## src/rtl/mem_port_arbiter.sv

```systemverilog
// mem_port_arbiter: shares one single-ported memory between fetch and data.
// Data wins by default; a burst limit keeps fetch from starving.
module mem_port_arbiter #(
    parameter int ADDR_W     = 32,
    parameter int DATA_W     = 32,
    parameter int MAX_DBURST = 4,
    parameter int TIMEOUT    = 64
) (
    input  logic              clk,
    input  logic              rst,
    input  logic              if_req,
    input  logic [ADDR_W-1:0] if_addr,
    output logic [DATA_W-1:0] if_rdata,
    output logic              if_ready,
    input  logic              d_req,
    input  logic              d_we,
    input  logic [ADDR_W-1:0] d_addr,
    input  logic [DATA_W-1:0] d_wdata,
    output logic [DATA_W-1:0] d_rdata,
    output logic              d_ready,
    output logic              mem_req,
    output logic              mem_we,
    output logic [ADDR_W-1:0] mem_addr,
    output logic [DATA_W-1:0] mem_wdata,
    input  logic [DATA_W-1:0] mem_rdata,
    input  logic              mem_ack,
    output logic              stall_f,
    output logic              stall_m,
    output logic              err,
    output logic              err_sticky
);

    localparam int DB_W = $clog2(MAX_DBURST + 1);
    localparam int WC_W = $clog2(TIMEOUT);

    localparam logic [1:0] IDLE    = 2'd0;
    localparam logic [1:0] BUSY_IF = 2'd1;
    localparam logic [1:0] BUSY_D  = 2'd2;

    logic [1:0]      state;
    logic [DB_W-1:0] dburst;
    logic [WC_W-1:0] wait_cnt;

    logic idle;
    logic busy_if;
    logic busy_d;
    logic busy;
    logic db_room;
    logic gnt_d;
    logic gnt_f;
    logic tmo_hit;
    logic timeout;
    logic done;
    logic rd_ok;

    assign idle    = (state == IDLE);
    assign busy_if = (state == BUSY_IF);
    assign busy_d  = (state == BUSY_D);
    assign busy    = busy_if | busy_d;
    assign db_room = (dburst < DB_W'(MAX_DBURST));

    // Data has priority unless it has already won MAX_DBURST times in a row
    assign gnt_d = idle & d_req & (~if_req | db_room);
    assign gnt_f = idle & if_req & ~gnt_d;

    assign tmo_hit = (wait_cnt == WC_W'(TIMEOUT - 1));
    assign timeout = busy & tmo_hit & ~mem_ack;
    assign done    = busy & (mem_ack | tmo_hit);
    assign rd_ok   = mem_ack & ~mem_we;

    assign if_ready = busy_if & done;
    assign d_ready  = busy_d & done;
    assign if_rdata = (busy_if & rd_ok) ? mem_rdata : '0;
    assign d_rdata  = (busy_d & rd_ok) ? mem_rdata : '0;

    assign stall_f = if_req & ~if_ready;
    assign stall_m = d_req & ~d_ready;
    assign err     = timeout;

    always_ff @(posedge clk or negedge rst) begin
        if (!rst) begin
            state     <= IDLE;
            mem_req   <= 1'b0;
            mem_we    <= 1'b0;
            mem_addr  <= '0;
            mem_wdata <= '0;
        end else begin
            unique case (1'b1)
                gnt_d: begin
                    state     <= BUSY_D;
                    mem_req   <= 1'b1;
                    mem_we    <= d_we;
                    mem_addr  <= d_addr;
                    mem_wdata <= d_wdata;
                end
                gnt_f: begin
                    state     <= BUSY_IF;
                    mem_req   <= 1'b1;
                    mem_we    <= 1'b0;
                    mem_addr  <= if_addr;
                    mem_wdata <= '0;
                end
                done: begin
                    state   <= IDLE;
                    mem_req <= 1'b0;
                    mem_we  <= 1'b0;
                end
                default: begin
                    if (!busy) begin
                        state   <= IDLE;
                        mem_req <= 1'b0;
                        mem_we  <= 1'b0;
                    end
                end
            endcase
        end
    end

    always_ff @(posedge clk or negedge rst) begin
        if (!rst) begin
            dburst <= '0;
        end else if (!if_req || gnt_f) begin
            dburst <= '0;
        end else if (gnt_d && db_room) begin
            dburst <= dburst + DB_W'(1);
        end
    end

    always_ff @(posedge clk or negedge rst) begin
        if (!rst) begin
            wait_cnt <= '0;
        end else if (gnt_d || gnt_f || done) begin
            wait_cnt <= '0;
        end else if (busy) begin
            wait_cnt <= wait_cnt + WC_W'(1);
        end
    end

    always_ff @(posedge clk or negedge rst) begin
        if (!rst) begin
            err_sticky <= 1'b0;
        end else if (timeout) begin
            err_sticky <= 1'b1;
        end
    end

endmodule

```

## config.mk

```make
export PLATFORM = ihp-sg13g2
export DESIGN_NAME = mem_port_arbiter
export DESIGN_NICKNAME = d
export VERILOG_FILES = /design/src/rtl/mem_port_arbiter.sv
export SDC_FILE = /design/constraint.sdc
export NUM_CORES = 1
export LEC_CHECK = 0
export ABC_AREA = 0
export ABC_CLOCK_PERIOD_IN_PS = 1100
export BUFFER_PORTS_ARGS = -buffer_cell sg13g2_buf_2
export CORE_MARGIN = 20
export CORE_UTILIZATION = 41
export CTS_CLUSTER_SIZE = 7
export DETAILED_ROUTE_END_ITERATION = 6
export PLACE_DENSITY_LB_ADDON = 0.25
export SLEW_MARGIN = 20
export SYNTH_ARGS = -nofsm -noshare
export SYNTH_HDL_FRONTEND = slang
export SYNTH_SLANG_ARGS = --single-unit
```

## constraint.sdc

```tcl
create_clock -name clk -period 1.1 [get_ports clk]
set_clock_uncertainty 0.2 [all_clocks]
set_input_delay 0.22 -clock clk [delete_from_list [all_inputs] [get_ports clk]]
set_output_delay 0.22 -clock clk [all_outputs]
set_load 0.02 [all_outputs]
```

* Yosys cells after proc, flatten, opt, wreduce, memory -nomap -nowiden
Cells that the tools add are included.
** Storage, ports and cells
- Output and inout port bits :: 136
- Register bits :: 78
- Word-level logic and storage cells :: 64
- Input bits :: 134
** Cells by class
- Eq/ne operators :: 6
- Mux-type cells :: 13
- Bitwise gates (word level) :: 23
- Add/sub/neg operators :: 2
- $lt $le $gt $ge :: 1
- Reductions and logical operators :: 11
** Operators by type and width (number)
- 32-bit case mux with 2 select lines :: 2
- 32-bit two-way mux :: 2
- 1-bit AND :: 14
- 6-bit two-way mux :: 2
- 6-bit by 1-bit adder with 6-bit output, second input constant :: 1
- 6-bit == test, second input constant :: 1
- 3-bit two-way mux :: 2
- 3-bit by 2-bit inequality test with 1-bit output, second input constant :: 2
- 1-bit NOT :: 6
- 2-bit case mux with 3 select lines :: 1
- 2-bit nonzero test :: 3
- 4-bit by 1-bit inequality test with 1-bit output, second input constant :: 1
- 1-bit case mux with 2 select lines :: 2
- 2-bit OR reduction :: 2
- 3-bit by 1-bit adder with 3-bit output, second input constant :: 1
- 1-bit logical OR :: 3
- 3-bit less-than comparator, second input constant :: 1
- 1-bit bitwise OR :: 3
- 2-bit by 1-bit == test with 1-bit output, second input constant :: 1
- 2-bit == test, second input constant :: 1
- 2-bit zero test :: 1
- 2-bit two-way mux :: 1
- 1-bit logical AND :: 1
- 1-bit zero test :: 1
- 1-bit two-way mux :: 1

* Depth between registers and ports, before layout
Gate-level depths: netlist (run 1).
- Word-level depth :: 8
- Depth in mapped cells :: 7
- Gate-level depth less buffers :: 4

* Least setup slack after synthesis (run 1)
OpenSTA, ideal clock, no wires.
- Path kind :: reg2out
- Start :: register wait_cnt[0]
- End :: output port stall_f
- Data required time :: 680 ps
- Arrival time :: 812 ps
- Slack :: -132 ps
- Stages on the path, launching flop included :: 5
- Cells stage by stage :: dfrbpq_1 > and3_1 > a21oi_1 > nor2_1 > nor2b_1
** Between the ends
- Word-level cells in the longest chain between the ends :: 6
** Ends and longest elaborated chain
- start: declaration :: RTL line 42 : logic [WC_W-1:0] wait_cnt;
- start signal: assignment :: RTL line 135 : wait_cnt <= wait_cnt + WC_W'(1);
- 6-bit == test :: RTL line 66 : assign tmo_hit = (wait_cnt == WC_W'(TIMEOUT - 1));
- 1-bit bitwise OR :: RTL line 68 : assign done = busy & (mem_ack | tmo_hit);
- 1-bit AND :: RTL line 68
- 1-bit AND :: RTL line 71 : assign if_ready = busy_if & done;
- net if_ready :: RTL line 14 : output logic if_ready,
- 1-bit NOT :: RTL line 76 : assign stall_f = if_req & ~if_ready;
- 1-bit AND :: RTL line 76
- end: declaration :: RTL line 27 : output logic stall_f,
The timed path passes the listed nets, and every way through them passes these cells.

* Worst setup path in the final report (run 1)
- Start :: register state[1]
- End :: output port if_rdata[24]
** Between the ends
- Word-level cells in the longest chain between the ends :: 3
** Ends and longest elaborated chain
- start: declaration :: RTL line 40 : logic [1:0] state;
- start signal: assignment :: RTL line 82 : state <= IDLE;
- start signal: assignment :: RTL line 90 : state <= BUSY_D;
- start signal: assignment :: RTL line 97 : state <= BUSY_IF;
- 2-bit by 1-bit == test with 1-bit output :: RTL line 57 : assign busy_if = (state == BUSY_IF);
- 1-bit AND :: RTL line 73 : assign if_rdata = (busy_if & rd_ok) ? mem_rdata : '0;
- 32-bit two-way mux :: RTL line 73
- end: declaration :: RTL line 13 : output logic [DATA_W-1:0] if_rdata,
Every way passes these cells.

==> results of run 1 <==
==> area by class of cell <==
class                           instances  area, um^2  share of cell area (%)
Clock buffer                           30         486                    3.04
Clock inverter                          2        10.9                  0.0680
Inverter                               36         198                    1.24
Multi-Input combinational cell        336        3090                    19.3
Sequential cell                        78        3900                    24.4
Timing Repair Buffer                  520        8310                    51.9
==> per-layer routing <==
metal / share of wire (%) / wire [um] / up-vias
Metal5: 0.11 / 44 / -
Metal4: 15 / 5820 / 7
Metal3: 38 / 15200 / 666
Metal2: 47 / 18400 / 3145
Metal1: - / - / 2682
==> per-stage QoR <==
step           TNS (ps)  hold WS, ps  util (%)
2_1_floorplan     -2650         71.1         -
3_3_place_gp     -16970         76.6      62.9
3_5_place_dp     -21460         82.2      62.9
4_1_cts          -41420         24.0      85.4
5_1_grt          -58580         16.0      93.3
6_report         -49700         25.3      93.3
==> cell usage after synthesis, types with 2 or more instances <==
library cell	instances	area, um^2
sg13g2_a21o_1	2	25.4
sg13g2_a21oi_1	7	63.5
sg13g2_and2_1	71	644
sg13g2_and3_1	5	63.5
sg13g2_buf_2	26	236
sg13g2_buf_4	4	58.1
sg13g2_buf_8	4	94.3
sg13g2_dfrbpq_1	78	3820
sg13g2_inv_1	36	196
sg13g2_nand2_1	78	566
sg13g2_nand2b_1	4	36.3
sg13g2_nand3_1	101	916
sg13g2_nand4_1	2	21.8
sg13g2_nor2_1	9	65.3
sg13g2_nor2_2	2	21.8
sg13g2_nor2b_1	5	45.4
sg13g2_o21ai_1	43	390
sg13g2_or2_1	2	18.1
==> cells by family after synthesis <==
family                    Yosys count  synth area share (%)
and+or+nand+nor                   282                  33.2
DFF                                78                  52.0
buffers and inverters              70                  7.95
AOI/OAI and AO/OA                  53                  6.67
xor gates and xnor gates            1                 0.198
==> where the power goes <==
| group | switching [mW] | total, mW | internal [mW] |
|---|---|---|---|
| logic | 3.19 | 7.37 | 4.18 |
| registers | 0.692 | 6.28 | 5.58 |
| clock network | 0.912 | 2.15 | 1.24 |
| total | 4.79 | 15.8 | 11.0 |
==> flip-flops by register name, indices dropped and copies added (netlist names) <==
register    count
mem_we          1
mem_addr       32
err_sticky      1
dburst          3
wait_cnt        6
mem_req         1
state           2
mem_wdata      32
==> worst paths after layout <==
check	cells past startpoint	slack (ps)	end	startpoint
max reg2reg	9	-320	mem_wdata[23]$_DFFE_PN0P_	state[1]$_DFFE_PN0P_
min in group asynchronous	2	320	mem_wdata[11]$_DFFE_PN0P_	rst
min	5	30	mem_we$_DFFE_PN0P_	d_req
min reg2reg	2	110	mem_req$_DFFE_PN0P_	mem_req$_DFFE_PN0P_
max in group asynchronous	3	90	mem_wdata[1]$_DFFE_PN0P_	rst
max	6	-550	if_rdata[24]	state[1]$_DFFE_PN0P_
==> worst reg2reg max path, delay by kind of cell (launching register included) <==
family / cells / stage delay, ps
buffers and inverters: 5 / 470
flip-flops: 1 / 200
AO/OA/AOI/OAI: 1 / 90
AND/OR/NAND/NOR: 3 / 320
==> repair_timing <==
action                     CTS  global route
resized for setup          125           151
setup endpoints to repair  145           186
pin swaps                  142            23
hold endpoints to repair    70             0
hold buffers               100             0
setup buffers               23            24
gates cloned                 0             0
==> parameters.txt, run 1 <==
Parameter                              Value

Global route
  Total grt overflow    0
  Maximum number of pins on one net before global-route repair    17
  Overall Global Routing Usage    between 10% and 20%
  GRT Metal2 Usage    a little under two fifths
  Routing layer with the top usage in global route    Metal2
  First-pass GRT wire length    ~47000 um
  Metal3 layer usage reported by global route    roughly a fifth
  Vias in the first global route    5726
  Number of antenna violations at the first check in global routing    0
  Metal4 track demand over resource    1.73%

Worst setup path
  Kind of start point of the critical path    flop
  Critical Path Max Stage Delay    200 ps
  Cells along the critical path    nand2b_2, nor2_2, buf_2, buf_8, and2_1, buf_8
  Data arrival time of the critical path    roughly 1200 ps
  CP max FO    6
  Family with the most delay on the worst path    simple AND/OR/NAND/NOR gates
  Type of element capturing the critical path    output pin
  CP Class    reg2out
  Slowest-stage cell, CP    sg13g2_dfrbpq_2
  Buf+Inv Stages, Crit Path    3
  Required time at the endpoint of the critical path    680 ps
  Cell repeated most along the worst path    sg13g2_buf_8

Detailed routing
  Detailed-route DRC error count    0
  Number of optimization iterations in the first detailed-route pass    5
  Residual antenna-violating net count after detailed routing    0
  Total wirelength of the detailed-routed design    slightly below 40000 um
  Detail-routed via count per cell    roughly 6.5
  Drt wl/cell    ~39 um
  DRT iter0 DRCs    slightly below 900
  Via count of the routed design    6500

Floorplan
  Initial standard-cell utilization of the core    between 40 and 50%
  Tap cells    0
  Core Rows    34
  Y dimension of the die    roughly 170 um
  Area enclosed by the die boundary    between 0.03 and 0.04 mm^2
  Die Span X    roughly 170 um
  Area of the core    0.0171 mm^2
  Ports    270

Flow run
  Max cap viols    0

Pwr
  Total power per unit cell area    987 mW/mm^2
  Cell leakage power    347 nW
  Peak VDD IR    ~15 mV
  Final Power    approximately 16 mW

CTS
  Clock transition at the registers of the reported paths    ~40 ps
  Root cell of the clock tree    sg13g2_buf_4
  Number of buffers created by CTS    17
  Deepest clock path buffer count    2
  Total number of H-tree levels    4
  Clock latency at the later pin of the worst-skew pair    ~340 ps
  Clock tree from TritonCTS    done
  Number of sinks on the clock net    ~80

Cells and area
  Area growth from synthesis to layout    118%
  Fillcell total    320
  Fraction of layout instances using a drive strength above 1    between 40% and 50%
  Diodes inserted    0
  Commonest non-fill, non-tap cell in the layout    sg13g2_buf_2
  Post-Layout Cell Count    1002
  Design area    around 0.016 mm^2
  Highest-count cells in the layout ignoring fill and taps    sg13g2_buf_2 (183), sg13g2_buf_8 (151), sg13g2_nand3_1 (101)
  Number of nets in the finished design    about 1100

Placed design
  Dpl cells    a little over 800
  Detailed placement HPWL    19300 um
  Buffers on Ports    about 270
  Total cell area at the placement stage    roughly 0.011 mm^2
  Post-Place Worst Slack    -212 ps
  Last weighted congestion value of the routability-driven placer    between 0.6 and 0.7

Hold path
  Path category of the worst min-delay check    in2reg

Timing
  Max-fanout violation count    1
  Final min period    roughly 1600 ps
  Period utilisation layout    150%
  Final count of negative-setup-slack endpoints    147
  Highest clock rate    0.607 GHz
  Max-slew violation total from the final report    0
  Final Worst Setup Slack    -549 ps
  Final Hold Vio Count    0
  Unrepaired setup endpoints after global routing    true
  Worst slew margin relative to its limit    91.2%
  Least-Margin Pin Slew    ~220 ps

Yosys
  Net count after synthesis    618
  Syn_area_per_cell    around 15 um^2
  Number of instances in the synthesized netlist    484
  Seq/Total Area, Yosys    about 52%
  FF+latch count, synth    between 70 and 80
  Most common flop cell mapped by yosys    sg13g2_dfrbpq_1
  Syn. warnings    1
  Unique cell type count in the Yosys netlist    23
  Synthesized cell area    approximately 0.0073 mm^2

Status
  Violations in the final reports    max-fanout violations, negative setup slack
  Run status    finished, violations left
No activity file was read; power rests on OpenSTA's default activity.
==> run 2: changes to the inputs <==
- SETUP_SLACK_MARGIN: not set -> 0.15
==> parameters.txt, run 2 <==
Parameter                              Value

Placed design
  Dpl cells    between 800 and 900
  Buffers on Ports    approximately 270
  Last weighted congestion value of the routability-driven placer    between 0.6 and 0.7
  Detailed placement HPWL    between 15000 and 20000 um

Timing
  Worst EP kind    output port
  Last worst endpoint in the global-route repair_timing    err

Yosys
  Most common flop cell mapped by yosys    sg13g2_dfrbpq_1
  Post-synth top area cell    sg13g2_dfrbpq_1
  Compound-gate portion of the synthesized area    around 6.7%
  Number of instances in the synthesized netlist    slightly below 500
  Syn_area_per_cell    15.2 um^2
  Synth area leaders    sg13g2_dfrbpq_1 (52%), sg13g2_nand3_1 (12%), sg13g2_and2_1 (8.8%)
  Net count after synthesis    618
  Post-synthesis simple-gate area fraction    about 33%
  Most common cell in the netlist    sg13g2_nand3_1
  Xor-xnor portion of the synthesized cell area    less than 1%
  FF+latch count, synth    about 80
  Top-area cell type share of the netlist area    52.0%
  Syn. warnings    1
  Seq/Total Area, Yosys    roughly 52%
  Synthesized cell area    0.00734 mm^2
  Fraction of synthesized area in multiplexers    0%
  Most frequent cells after synthesis    sg13g2_nand3_1 (101), sg13g2_dfrbpq_1 (78), sg13g2_nand2_1 (78), sg13g2_and2_1 (71), sg13g2_o21ai_1 (43)
  Combinational family with the most area after synthesis    simple AND/OR/NAND/NOR gates
  Unique cell type count in the Yosys netlist    23

CTS
  Number of buffers created by CTS    17
  Deepest clock path buffer count    2
  Total number of H-tree levels    4
  Root cell of the clock tree    sg13g2_buf_4
  Number of sinks on the clock net    slightly below 80

Floorplan
  Core Rows    34
  Die Span X    approximately 170 um
  Y dimension of the die    around 170 um
  Initial standard-cell utilization of the core    a little over two fifths
  Ports    270

Status
  Run status    aborted with a tool error
  First error    [ERROR DPL-0038] Utilization greater than 100%, impossible to legalize
  Halt point of the flow    5_1_grt

Global route
  Maximum number of pins on one net before global-route repair    17
## run 2: cell families after synthesis
family / after synthesis
flops: 78
xor+xnor: 1
compound gates: 53
buf+inv: 70
simple gates: 282
## run 2: per-stage QoR
| step | instance area [um^2] | setup TNS, ps | hold slack (ps) | setup slack (ps) |
|---|---|---|---|---|
| after floorplan | 7990 | -2660 | 71.1 | -67.4 |
| after CTS | 15700 | -44660 | 9.98 | -471 |
| after detailed placement | 10800 | -18290 | 88.5 | -184 |
| after global placement | 10800 | -14700 | 75.7 | -155 |
## run 2: repair_timing
| item | in CTS |
|---|---|
| gates resized for setup | 248 |
| endpoints found under the setup margin | 214 |
| hold buffers | 99 |
| gates cloned | 0 |
| pin swaps | 64 |
| setup buffers | 52 |
| endpoints found under the hold margin | 67 |
==> run 3: changes to the inputs <==
- ABC_CLOCK_PERIOD_IN_PS: 1100 -> 1400
- CORE_UTILIZATION: 41 -> 40
- CTS_CLUSTER_SIZE: 7 -> not set
- PLACE_DENSITY_LB_ADDON: 0.25 -> 0.15
- SETUP_SLACK_MARGIN: 0.15 -> not set
- clock period: 1.1 -> 1.4 ns (I/O delays scaled with it)
==> parameters.txt, run 3 (synthesis gave the netlist of run 1 again) <==
Parameter                              Value

Status
  Run status    finished, violations left
  Violations in the final reports    max-fanout violations, negative setup slack

Floorplan
  Area enclosed by the die boundary    slightly above 0.03 mm^2
  Ports    270
  Die Span X    176 um
  Core Rows    35
  Area of the core    between 0.015 and 0.02 mm^2
  Tap cells    0
  Y dimension of the die    between 150 and 200 um
  Initial standard-cell utilization of the core    between 40% and 50%

Detailed routing
  Residual antenna-violating net count after detailed routing    0
  Total length of routed Metal4 wires    1980 um
  DRT iter0 DRCs    508
  Via count of the routed design    5512
  Detail-routed via count per cell    5.80
  Total wirelength of the detailed-routed design    slightly above 30000 um
  WL Metal3    between 10000 and 15000 um
  Drt wl/cell    32.3 um
  Detailed-route DRC error count    0
  Number of optimization iterations in the first detailed-route pass    5
  Detailed-routing wirelength on Metal2    15400 um

Placed design
  Post-Place Worst Slack    -150 ps
  Total cell area at the placement stage    roughly 0.010 mm^2
  Dpl cells    just over 800
  Buffers on Ports    about 270
  Last weighted congestion value of the routability-driven placer    0.654
  Detailed placement HPWL    roughly 19000 um

Worst setup path
  Type of element capturing the critical path    output pin
  CP Class    reg2out
  CP max FO    8
  Buf+Inv Stages, Crit Path    5
  Cells along the critical path    inv_2, nand2_2, buf_1, nor2_2, buf_8, buf_16, and2_1, buf_8
  Slowest-stage cell, CP    sg13g2_dfrbpq_2
  Required time at the endpoint of the critical path    slightly above 900 ps
  Critical Path Max Stage Delay    190 ps
  Kind of start point of the critical path    flop
  Cell repeated most along the worst path    sg13g2_buf_8
  Data arrival time of the critical path    about 1200 ps
  Family with the most delay on the worst path    buffers and inverters

Global route
  Vias in the first global route    around 5500
  Maximum number of pins on one net before global-route repair    17
  First-pass GRT wire length    between 40000 and 50000 um
  Overall Global Routing Usage    around an eighth
  Number of antenna violations at the first check in global routing    0
  Total grt overflow    0

CTS
  Number of sinks on the clock net    slightly below 80
  Clock transition at the registers of the reported paths    30 ps
  Clock tree from TritonCTS    done
  Root cell of the clock tree    sg13g2_buf_4
  Total number of H-tree levels    4
  Number of buffers created by CTS    17
  Clock latency at the later pin of the worst-skew pair    approximately 330 ps
  Deepest clock path buffer count    2

Pwr
  Cell leakage power    435 nW
  Final Power    9.88 mW
  Switching power as a share of total power    a little under a third
  Switching power summed over all nets    between 2 and 3 mW
  Sequential cell fraction of total power    a little under half
  Clock network fraction of design power    between 10% and 20%
  Peak VDD IR    10.3 mV
  Design internal power    between 6 and 7 mW
  Combinational group share of total power    between 30% and 40%
  Total power per unit cell area    ~720 mW/mm^2

Flow run
  Max cap viols    0

Cells and area
  Fraction of layout instances using a drive strength above 1    around two fifths
  Design area    between 0.01 and 0.015 mm^2
  Post-Layout Cell Count    951
  Largest registers in the final layout    mem_addr x32, mem_wdata x32, wait_cnt x6
  Highest-count cells in the layout ignoring fill and taps    sg13g2_buf_2 (231), sg13g2_nand3_1 (101), sg13g2_buf_8 (99), sg13g2_dlygate4sd3_1 (99), sg13g2_nand2_1 (77)
  Diodes inserted    0
  Commonest non-fill, non-tap cell in the layout    sg13g2_buf_2
  Final core utilization    77.3%
  Number of nets in the finished design    roughly 1100
  Area growth from synthesis to layout    87.8%

Timing
  Period utilisation layout    121%
  Unrepaired setup endpoints after global routing    true
  Highest clock rate    0.592 GHz
  Max-fanout violation count    1
  Worst slew margin relative to its limit    91.5%
  Final Worst Setup Slack    -289 ps
  Final Hold Slack    roughly 65 ps
  Max-slew violation total from the final report    0
  Post-route setup TNS    -15760 ps
  Final Hold Vio Count    0
  Final count of negative-setup-slack endpoints    73
  Final min period    1690 ps
  Least-Margin Pin Slew    212 ps

Hold path
  Path category of the worst min-delay check    in2reg
-- run 3: metal layers --
layer   track usage [%]  up-vias  share of wire, %
Metal5                0        -              0.33
Metal4            0.913        8               6.5
Metal3             19.1      310                43
Metal2             30.2     2622                50
Metal1                -     2572                 -
-- run 3: path summary, 6_finish.rpt --
check,start,to,slack (ps),depth (start not counted)
worst max-delay path,mem_we$_DFFE_PN0P_,d_rdata[5],-290,8
worst min-delay path,if_req,dburst[0]$_DFFE_PN0P_,70,3
worst max register to register,state[1]$_DFFE_PN0P_,mem_addr[18]$_DFFE_PN0P_,-20,9
worst min register to register,err_sticky$_DFFE_PN0P_,err_sticky$_DFFE_PN0P_,80,1
max in group asynchronous,rst,mem_wdata[0]$_DFFE_PN0P_,240,4
min in group asynchronous,rst,mem_wdata[25]$_DFFE_PN0P_,400,2
-- run 3: cell type report --
class                           instances  area [um^2]
Clock buffer                           17          392
Clock inverter                          2         10.9
Fill cell                             685         4050
Inverter                               36          198
Multi-Input combinational cell        336         3020
Sequential cell                        78         3830
Timing Repair Buffer                  482         6340
-- run 3: timing repair --
item | 4_1_cts | 5_1_grt
hold buffers | 98 | 1
resized for setup | 85 | 48
hold endpoints to repair | 66 | 3
setup buffers | 27 | 7
pin swaps | 59 | 22
endpoints found under the setup margin | 77 | 120
-- run 3: power groups by stage --
| stage | Clock (mW) | Combinational [mW] | Sequential, mW |
|---|---|---|---|
| global route | 1.57 | 4.06 | 4.69 |
| floorplan | 0 | 1.11 | 5.08 |
| CTS | 1.49 | 3.57 | 4.60 |
| global placement | 0 | 3.06 | 4.60 |
| finish | 1.45 | 3.81 | 4.62 |
| detailed placement | 0 | 3.09 | 4.62 |
-- run 3: worst register-to-register path: stages (launching register included) --
cell and delay (ps):
sg13g2_dfrbpq_1 180, sg13g2_buf_2 100, sg13g2_or2_1 120, sg13g2_buf_1 110
sg13g2_nor2_2 80, sg13g2_buf_8 100, sg13g2_buf_8 80, sg13g2_buf_4 120
sg13g2_nand3_1 130, sg13g2_nand3_1 90
